--- src/rtl/bit_counter_param.sv ---
// Multi-mode bit counter: scans a WIDTH-bit operand K bits per cycle and reports
// the ones, zeros, leading-zero or trailing-zero count through a start/done handshake.
module bit_counter_param #(
  parameter int unsigned WIDTH = 8,
  parameter int unsigned K     = 1,
  localparam int unsigned RW   = $clog2(WIDTH + 1)
) (
  input  logic             clk,
  input  logic             reset,
  input  logic             start,
  input  logic [1:0]       mode,
  input  logic [WIDTH-1:0] data_in,
  output logic [RW-1:0]    result,
  output logic             busy,
  output logic             done
);

  typedef enum logic [1:0] {StIdle, StRun, StDone} state_e;

  state_e           state_q;
  logic [WIDTH-1:0] data_q;
  logic [1:0]       mode_q;
  logic [RW-1:0]    cnt_q;
  logic [RW-1:0]    rem_q;
  logic             busy_q;
  logic             done_q;

  logic [K-1:0]     chunk_hi;
  logic [K-1:0]     chunk_lo;
  logic [RW-1:0]    pop_lo;
  logic [RW-1:0]    lz_hi;
  logic [RW-1:0]    tz_lo;
  logic             run_fin;

  // Per-chunk counts; lz_hi/tz_lo are only consumed when the chunk holds a 1.
  always_comb begin
    chunk_hi = data_q[WIDTH-1 -: K];
    chunk_lo = data_q[K-1:0];
    pop_lo   = '0;
    lz_hi    = '0;
    tz_lo    = '0;
    for (int unsigned i = 0; i < K; i++) begin
      if (chunk_lo[i]) pop_lo = pop_lo + RW'(1);
      if (chunk_hi[i]) lz_hi = RW'(K - 1 - i);
    end
    for (int unsigned i = K; i > 0; i--) begin
      if (chunk_lo[i-1]) tz_lo = RW'(i - 1);
    end
  end

  always_comb begin
    run_fin = 1'b0;
    unique case (mode_q)
      2'b10:   run_fin = (|chunk_hi) || (rem_q == RW'(K));
      2'b11:   run_fin = (|chunk_lo) || (rem_q == RW'(K));
      default: run_fin = (data_q == '0);
    endcase
  end

  always_ff @(posedge clk or posedge reset) begin
    if (reset) begin
      state_q <= StIdle;
      data_q  <= '0;
      mode_q  <= '0;
      cnt_q   <= '0;
      rem_q   <= '0;
      busy_q  <= 1'b0;
      done_q  <= 1'b0;
    end else begin
      case (state_q)
        StIdle: begin
          if (start) begin
            data_q  <= data_in;
            mode_q  <= mode;
            cnt_q   <= '0;
            rem_q   <= RW'(WIDTH);
            state_q <= StRun;
            busy_q  <= 1'b1;
          end
        end
        StRun: begin
          case (mode_q)
            2'b10: begin
              if (|chunk_hi) begin
                cnt_q <= cnt_q + lz_hi;
              end else begin
                cnt_q  <= cnt_q + RW'(K);
                data_q <= data_q << K;
                rem_q  <= rem_q - RW'(K);
              end
            end
            2'b11: begin
              if (|chunk_lo) begin
                cnt_q <= cnt_q + tz_lo;
              end else begin
                cnt_q  <= cnt_q + RW'(K);
                data_q <= data_q >> K;
                rem_q  <= rem_q - RW'(K);
              end
            end
            default: begin
              if (data_q != '0) begin
                cnt_q  <= cnt_q + pop_lo;
                data_q <= data_q >> K;
              end
            end
          endcase
          if (run_fin) begin
            state_q <= StDone;
            busy_q  <= 1'b0;
            done_q  <= 1'b1;
          end
        end
        StDone: begin
          if (!start) begin
            state_q <= StIdle;
            done_q  <= 1'b0;
          end
        end
        default: begin
          state_q <= StIdle;
          busy_q  <= 1'b0;
          done_q  <= 1'b0;
        end
      endcase
    end
  end

  // Zeros count is derived from the ones count gathered in RUN.
  assign result = (mode_q == 2'b01) ? RW'(WIDTH) - cnt_q : cnt_q;
  assign busy   = busy_q;
  assign done   = done_q;

endmodule

--- config.mk ---
export PLATFORM = asap7
export DESIGN_NAME = bit_counter_param
export DESIGN_NICKNAME = d
export VERILOG_FILES = /design/src/rtl/bit_counter_param.sv
export SDC_FILE = /design/constraint.sdc
export NUM_CORES = 1
export LEC_CHECK = 0
export ABC_AREA = 1
export BUFFER_PORTS_ARGS = -buffer_cell BUFx3_ASAP7_75t_R
export CAP_MARGIN = 20
export CELL_PAD_IN_SITES_DETAIL_PLACEMENT = 1
export CELL_PAD_IN_SITES_GLOBAL_PLACEMENT = 2
export CORE_MARGIN = 3
export CORE_UTILIZATION = 39
export CORNER = TC
export DETAILED_ROUTE_END_ITERATION = 6
export HOLD_SLACK_MARGIN = 3.0
export MAX_ROUTING_LAYER = M5
export PLACE_DENSITY = 0.82
export SETUP_SLACK_MARGIN = 40.0
export SLEW_MARGIN = 10
export SYNTH_ARGS = -nofsm -noshare
export SYNTH_HDL_FRONTEND = slang
export SYNTH_SLANG_ARGS = --single-unit
--- constraint.sdc ---
# times in ps, capacitances in fF
create_clock -name clk -period 300 [get_ports clk]
set_input_delay 0 -clock clk [delete_from_list [all_inputs] [get_ports clk]]
set_output_delay 0 -clock clk [all_outputs]
set_load 1 [all_outputs]
==> reports/qor.yml, run 1 <==
gp_congestion: 0.577
fin_tns_setup_ps: 0
critical_path.max_stage_delay_ps: 67
layout_common_cells: "35 x BUFx3, 29 x OAI21x1, 26 x INVx1"
start_kind: "register"
drt_pass1_iterations: 2
rrSetupSlack_ps: 43
area_growth_pct: 33.2
cts_tree: "built"
finalMaxSlewViolations: 0
grt.total_usage: 0.0487
die_h_um: 14.2
cp_max_fo: 6
cap_violations: 0
drc: 0
fmaxAchievable_mhz: 3890
syn_inst: 211
die_w_um: 14.2
status: "completed"
rsz0062_at_grt: "true"
yosysSeqAreaShare: 0.317
clk_latency_ps: 49
slew-limit-headroom: 0.384
fin_cells: 352
peakVddDrop_mv: 4.58
path_cells: "BUFx6f, NAND2x2, INVx3, NAND2x2, NOR2x1, AOI21x1, BUFx6f, AOI21x1, NOR2x1"
numCtsBuffers: 3
cp-end-kind: "register"
ys_warn_count: 1
syn-cell-area_um2: 26.3
grt_max_degree: 23
die-area_um2: 202
viasPerCell: 5.73
rows: 29
io_pins: 19
ctsHtreeMaxLevel: 1
place_inst: 312
vias: 2016
arrival_ps: 289
leakagePower_nw: 25.2
powerDensity_nw_per_um2: 25000
cpMaxStageDelayCell: "DFFASRHQNx1"
hpwl_um: 456
io_buffers: 18
grt_pass1_vias: 1948
timing.hold.ws_ps: 3.48
fin_crit_ps: 257
grt_overflow: 0
synth.avg_cell_area_um2: 0.125
drtIter0Drc: 15
finalSetupViolations: 0
num_antenna_cells: 0
final.period_utilization: 0.857
layout_commonest_cell: "BUFx3"
drt-wirelength-per-cell_um: 1.74
tightest_slew_ps: 197
yosysUniqueCellTypes: 28
routed_wl_um: 613
cts-root-buf: "BUFx2"
reg2reg_depth: 9
hold_viol_final: 0
cp.required_ps: 332
min_path_cells: 5
nets: 309
min_to: "state_q[1]$_DFFE_PP0P_"
clock-sinks: 22
ys_seq_elements: 22
grt_first_pass_wirelength_um: 968
clkTransAtPathRegs_ps: 41
r2r_end: "data_q[3]$_DFFE_PP0P_"
finClkSkew_ps: 4.84
initial_core_util: 0.412
core_region_area_um2: 63.8
drive_gt1_frac: 0.364
crit_type: "register to register"
r2r_start: "mode_q[1]$_DFFE_PP0P_"
hp-start: "start"
ctsLongestPathBuffers: 2
ant_nets: 0
hold_class: "primary input to register"
## timing repair
item,4_1_cts,5_1_grt
hold buffers,22,0
endpoints found under the hold margin,35,0
setup buffers,6,8
gates cloned,1,0
pin swaps,3,3
setup endpoints to repair,19,16
resized for setup,11,10
## cell type report
cell class	count	area (µm²)
clock buffers	3	0.219
fillers	481	28.8
inverters	35	1.72
multi-input cells	146	16.2
flip-flops and latches	22	8.34
well taps	58	1.69
tie cells	22	0.962
repair buffers	66	5.92
## cell usage after synthesis
| cell type | n | area share |
|---|---|---|
| BUFx6f | 1 | 0.0055 |
| NAND2x1 | 27 | 0.090 |
| AOI211x1 | 1 | 0.0066 |
| AND3x1 | 1 | 0.0033 |
| BUFx2 | 3 | 0.0083 |
| TIEHIx1 | 1 | 0.0017 |
| AND2x2 | 6 | 0.020 |
| OAI21x1 | 29 | 0.13 |
| NOR2x2 | 1 | 0.0055 |
| OR3x1 | 3 | 0.010 |
| AOI22x1 | 1 | 0.0055 |
| AO21x1 | 6 | 0.020 |
| NAND3x1 | 1 | 0.0061 |
| AOI21x1 | 23 | 0.10 |
| AND4x1 | 1 | 0.0039 |
| INVx3 | 1 | 0.0028 |
| NAND2x2 | 4 | 0.022 |
| XOR2x2 | 3 | 0.018 |
| NOR3x1 | 7 | 0.043 |
| BUFx3 | 3 | 0.010 |
| DFFASRHQNx1 | 22 | 0.32 |
| OR2x2 | 1 | 0.0033 |
| INVx1 | 31 | 0.051 |
| AO22x1 | 1 | 0.0050 |
| OA21x2 | 8 | 0.031 |
| NOR2x1 | 21 | 0.070 |
| OR4x1 | 1 | 0.0039 |
| INVx2 | 3 | 0.0066 |
## routing by layer
layer  track usage  routed length [µm]  part of all wire  vias to the layer above
M1               -                   -                 -                      820
M2          0.0803                 249              0.41                     1139
M3          0.0783                 315              0.51                       44
M4          0.0111                  26             0.042                       13
M5          0.0105                  22             0.036                        0
M6               -                   0                 0                        0
M7               -                   0                 0                        -
## worst max path at each step
stage,from,end,slack (ps),cells past startpoint
2_1_floorplan,state_q[0]$_DFFE_PP0P_,rem_q[2]$_DFFE_PP0P_,19,7
3_3_place_gp,mode_q[1]$_DFFE_PP0P_,data_q[2]$_DFFE_PP0P_,18,8
3_5_place_dp,mode_q[1]$_DFFE_PP0P_,data_q[3]$_DFFE_PP0P_,14,8
4_1_cts,mode_q[1]$_DFFE_PP0P_,data_q[3]$_DFFE_PP0P_,40,9
5_1_grt,mode_q[1]$_DFFE_PP0P_,data_q[5]$_DFFE_PP0P_,34,10
6_report,mode_q[1]$_DFFE_PP0P_,data_q[3]$_DFFE_PP0P_,43,9
## registers in the layout, indices dropped and copies added (netlist names)
register  cells
cnt_q         4
done          1
data_q        8
state_q       2
mode_q        2
busy          1
rem_q         4
## report_power, final
group | leakage [nW] | total, W | internal [W] | switching (W)
logic | 21.2 | 0.000664 | 0.000278 | 0.000386
registers | 3.78 | 0.000176 | 0.000142 | 0.0000340
clock network | 0.205 | 0.0000380 | 0.0000105 | 0.0000274
total | 25.2 | 0.000878 | 0.000430 | 0.000448
## worst max-delay path, delay by kind of cell, from the launching register on
family / cells / cell delay, ps
flip-flops: 1 / 67
AND/OR/NAND/NOR: 4 / 66
AO/OA/AOI/OAI: 2 / 35
buffers and inverters: 3 / 67
## logic make-up (layout without fill, tap and decap cells)
family | Yosys count | count (layout) | synth area share
other cells | 1 | 22 | 0.00166
simple gates | 74 | 74 | 0.280
compound gates | 69 | 69 | 0.298
buf+inv | 42 | 104 | 0.0847
xor+xnor | 3 | 3 | 0.0183
flops | 22 | 22 | 0.317
## metrics by stage
step            util  setup WS [ps]  power (W)  area, µm²
2_1_floorplan      -           19.1   0.000650       27.3
6_report       0.549           42.9   0.000878       35.1
4_1_cts        0.529           39.5   0.000835       33.8
3_5_place_dp   0.484           14.4   0.000748       30.9
5_1_grt        0.549           33.5   0.000921       35.1
3_3_place_gp   0.484           17.7   0.000745       30.9
Power figures use the tool's default switching activity.
==> run 2, diff against run 1 <==
CORE_ASPECT_RATIO = 0.5   (was default)
clock period = 295 ps   (was 300 ps; I/O delays follow)
==> run 2 against run 1 <==
Combinational power is 1% higher. Global-route usage is 0.15 points lower. Final cell count is 2.8% lower. Critical path depth is 3 lower. Wire length is 1.1% higher.
==> reports/qor.yml, run 2 (synthesis gave the netlist of run 1 again) <==
cp_max_fo: 3
ctsHtreeMaxLevel: 1
core_region_area_um2: 62.4
reg2reg_depth: 8
min_path_cells: 6
num_antenna_cells: 0
cp-end-kind: "primary output"
status: "completed"
arrival_ps: 264
nets: 316
io_pins: 19
grt_pass1_vias: 2036
finalSetupViolations: 0
drt-wirelength-per-cell_um: 1.81
fin_tns_setup_ps: 0
routed_wl_um: 620
hold_viol_final: 0
drive_gt1_frac: 0.364
cpMostUsedCell: "BUFx3"
seqCellArea_um2: 8.34
m3_usage: 0.0688
place_inst: 297
io_buffers: 18
grt_util_m4: 0.0153
cap_violations: 0
reg.largest.list: "data_q (8), cnt_q (4), rem_q (4)"
finalMaxSlewViolations: 0
cp.required_ps: 295
fmaxAchievable_mhz: 3790
cts-root-buf: "BUFx4"
path_cells: "INVx1, BUFx3, NAND2x2, OR4x1, XOR2x2, BUFx3"
die-area_um2: 208
drc: 0
area_growth_pct: 32.1
hpwl_um: 467
critical_path.max_stage_delay_ps: 67
start_kind: "register"
clk_latency_ps: 55
grt_overflow: 0
clkTransAtPathRegs_ps: 27
clock-sinks: 22
m2_usage: 0.0830
crit_family: "flip-flops"
grt_max_degree: 23
largest_reg_flops: 8
initial_core_util: 0.422
grt.busiest_layer: "M2"
leakagePower_nw: 25.9
drtIter0Drc: 14
ctsLongestPathBuffers: 2
slew-limit-headroom: 0.345
ant_nets: 0
fillers: 463
finClkSkew_ps: 3.49
die_w_um: 17.6
multi_input_area_um2: 16.0
fin_cells: 342
numCtsBuffers: 3
hold_class: "primary input to register"
peakVddDrop_mv: 7.35
cts_tree: "built"
crit_type: "register to primary output"
rows: 20
vias: 2103
grt.total_usage: 0.0472
gp_congestion: 0.612
cpMaxStageDelayCell: "DFFASRHQNx1"
layout_common_cells: "46 x BUFx3, 29 x INVx1, 29 x OAI21x1"
layout_commonest_cell: "BUFx3"
rsz0062_at_grt: "true"
viasPerCell: 6.15
fin_crit_ps: 264
die_h_um: 11.8
top_register: "data_q"
powerDensity_nw_per_um2: 25900
drt_pass1_iterations: 4
cp_num_buf_inv: 3
grt_first_pass_wirelength_um: 977
cp.depth: 6
final.period_utilization: 0.895
tightest_slew_ps: 209
[run 2: metal layers]
metal,vias to the layer above,wire [µm]
M1,837,-
M2,1177,254
M3,71,289
M4,18,49
M5,0,26
M6,0,0
M7,-,0
[run 2: layout make-up]
class / instances / area share
inverter: 35 / 0.0474
tie: 22 / 0.0277
timing repair buffer: 73 / 0.182
clock buffer: 3 / 0.00881
sequential: 22 / 0.240
clock inverter: 1 / 0.00210
tap: 40 / 0.0335
multi-input combinational: 146 / 0.459
[run 2: final timing paths]
check,to,slack (ps),start
min in group asynchronous,busy$_DFFE_PP0P_,6,reset
min reg2reg,busy$_DFFE_PP0P_,56,busy$_DFFE_PP0P_
max reg2reg,data_q[2]$_DFFE_PP0P_,43,data_q[5]$_DFFE_PP0P_
max in group asynchronous,data_q[6]$_DFFE_PP0P_,249,reset
min,data_q[5]$_DFFE_PP0P_,4,data_in[5]
max,result[3],31,mode_q[0]$_DFFE_PP0P_
[run 2: per-stage QoR]
step	power (W)	area, µm²	worst slack [ps]	hold slack [ps]	util
after floorplan	0.000661	27.3	14.1	7.71	-
after global placement	0.000764	30.6	20.6	25.6	0.491
after detailed placement	0.000769	30.6	16.1	25.6	0.491
after CTS	0.000873	33.8	31.7	3.56	0.542
after global routing	0.000941	34.8	26.4	5.47	0.557
final	0.000900	34.8	31.0	4.18	0.557
[run 2: power breakdown]
part	total, W	switching [W]	internal (W)
sequential	0.000179	0.0000335	0.000145
clock	0.0000502	0.0000302	0.0000200
combinational	0.000672	0.000388	0.000284
[run 2: what timing repair did]
item                                    in CTS  in global routing
hold buffers                                22                  0
endpoints found under the hold margin       35                  0
setup buffers                               10                  8
cloned                                       1                  0
pin swaps                                    3                  7
endpoints found under the setup margin      19                 18
gates resized for setup                      6                  6
[run 2: worst register-to-register path: cells and delay by family (launching register included)]
kind,cells,stage delay (ps)
AND/OR/NAND/NOR,4,75
AO/OA/AOI/OAI,2,40
buffers and inverters,2,55
flip-flops,1,65
==> run 3, diff against run 2 <==
MAX_ROUTING_LAYER = default   (was M5)
SETUP_SLACK_MARGIN = 20.0   (was 40.0)
==> run 3 against run 2 <==
Combinational power is 7.0% lower. Highest routed layer unchanged. Final area fell by 3.3%. Largest power group unchanged. Wire length rose by 2.1%. Die area stayed put. Setup slack worse by 3.9 ps. Clock power about the same. Count of clock-buffer cells in the layout stayed put. Sequential power about the same. Via count decreased by 3.9%. First-iteration DRC count increased to 2.6 times the previous value.
==> reports/qor.yml, run 3 (synthesis gave the netlist of run 1 again) <==
status: "completed"
reg2reg_depth: 8
finClkSkew_ps: 4.36
ant_nets: 0
layout_commonest_cell: "BUFx3"
die_w_um: 17.6
cts_tree: "built"
grt.total_usage: 0.0375
gp_congestion: 0.546
fmaxAchievable_mhz: 3730
seqCellArea_um2: 8.34
arrival_ps: 268
num_antenna_cells: 0
grt_max_degree: 23
fillers: 474
cpMaxStageDelayCell: "DFFASRHQNx1"
hpwl_um: 490
ctsLongestPathBuffers: 2
peakVddDrop_mv: 6.40
clock-sinks: 22
fin_tns_setup_ps: 0
leakagePower_nw: 24.2
final.period_utilization: 0.908
path_cells: "INVx1, NAND2x1, OR4x1, XOR2x2, BUFx3"
drtIter0Drc: 37
utilization: 0.539
clock_power_share: 0.058
r2r_start: "mode_q[0]$_DFFE_PP0P_"
r2r_end: "rem_q[3]$_DFFE_PP0P_"
setup_slack_ps: 27.1
grt_pass1_vias: 2002
multi_input_area_um2: 15.7
swShare: 0.510
hp-start: "data_in[5]"
core_region_area_um2: 62.4
grt_overflow: 0
drc: 0
top_register: "data_q"
cp-endpoint: "result[3]"
cp_max_fo: 3
numCtsBuffers: 3
rsz0062_at_grt: "true"
clkTransAtPathRegs_ps: 29
grt_first_pass_wirelength_um: 999
finalMaxSlewViolations: 0
drt-wirelength-per-cell_um: 1.90
startpoint: "mode_q[0]$_DFFE_PP0P_"
pwr-share-seq: 0.212
p_int_w: 0.000419
routed_wl_um: 633
cp-end-kind: "primary output"
cts-root-buf: "BUFx4"
rrSetupSlack_ps: 30
cap_violations: 0
finalSetupViolations: 0
critical_path.max_stage_delay_ps: 70
pre_cts_ws_ps: 8.68
die-area_um2: 208
cp.required_ps: 295
initial_core_util: 0.422
rows: 20
drive_gt1_frac: 0.328
p_switching_w: 0.000437
clk_latency_ps: 56
vias: 2022
area_growth_pct: 27.7
powerDensity_nw_per_um2: 25500
start_kind: "register"
hold_viol_final: 0
viasPerCell: 6.07
drt_pass1_iterations: 3
die_h_um: 11.8
reg.largest.list: "data_q (8), cnt_q (4), rem_q (4)"
slew-limit-headroom: 0.370
layout_common_cells: "38 x BUFx3, 30 x INVx1, 29 x OAI21x1"
crit_type: "register to primary output"
io_pins: 19
tightest_slew_ps: 202
pwr-share-comb: 0.730
io_buffers: 18
power.total_w: 0.000856
nets: 307
ctsHtreeMaxLevel: 1
hold_class: "primary input to register"
largest_reg_flops: 8
fin_crit_ps: 268
## run 3: cell types whose count changed in the layout (fill, tap and decap cells not counted)
cell     change
BUFx3        -8
BUFx2        +1
NAND2x2      -4
BUFx4f       -1
INVx2        -1
BUFx6f       -1
NAND2x1      +4
INVx1        +1
## run 3: how the worst min path moves through the flow
| stage | endpoint | slack (ps) | cells after the start |
|---|---|---|---|
| 2_1_floorplan | data_q[7]$_DFFE_PP0P_ | 8 | 2 |
| 3_3_place_gp | data_q[7]$_DFFE_PP0P_ | 26 | 3 |
| 3_5_place_dp | data_q[7]$_DFFE_PP0P_ | 26 | 3 |
| 4_1_cts | data_q[5]$_DFFE_PP0P_ | 4 | 6 |
| 5_1_grt | data_q[1]$_DFFE_PP0P_ | 5 | 6 |
| 6_report | data_q[5]$_DFFE_PP0P_ | 4 | 6 |
## run 3: repair_timing
item,4_1_cts,5_1_grt
resized for setup,1,1
setup endpoints to repair,14,16
pin swaps,0,1
hold buffers,23,0
setup buffers,4,5
hold endpoints to repair,35,0
gates cloned,0,0
## run 3: layout make-up
cell class / count / area share
clock buffer: 3 / 0.00910
inverter: 35 / 0.0485
tap: 40 / 0.0347
sequential: 22 / 0.248
timing repair buffer: 64 / 0.162
tie: 22 / 0.0286
multi-input combinational: 146 / 0.467
clock inverter: 1 / 0.00217
## run 3: power groups by stage
stage | Combinational (W) | Clock (W) | Sequential [W]
6_report | 0.000625 | 0.0000499 | 0.000181
3_5_place_dp | 0.000586 | 0 | 0.000191
5_1_grt | 0.000660 | 0.0000544 | 0.000185
4_1_cts | 0.000618 | 0.0000513 | 0.000183
3_3_place_gp | 0.000579 | 0 | 0.000190
2_1_floorplan | 0.000475 | 0 | 0.000185
## run 3: metrics by stage
step	instances	area, µm²	hold slack (ps)
4_1_cts	328	33.2	3.69
6_report	333	33.6	3.79
3_5_place_dp	297	30.7	25.7
3_3_place_gp	297	30.7	25.6
5_1_grt	333	33.6	4.81
2_1_floorplan	232	27.3	7.71
## run 3: critical path: cells and delay by family, from the launching register on
family | cells | cell delay, ps
flip-flops | 1 | 70
buffers and inverters | 2 | 47
AND/OR/NAND/NOR | 2 | 59
XOR/XNOR | 1 | 34
## run 3: metal layers
metal | vias up | routed length [µm] | GRT usage
M4 | 11 | 55 | 0.0167
M5 | 0 | 22 | 0.00890
M6 | 0 | 0 | 0
M3 | 61 | 302 | 0.0725
M2 | 1131 | 253 | 0.0843
M1 | 819 | - | -
M7 | - | 0 | 0
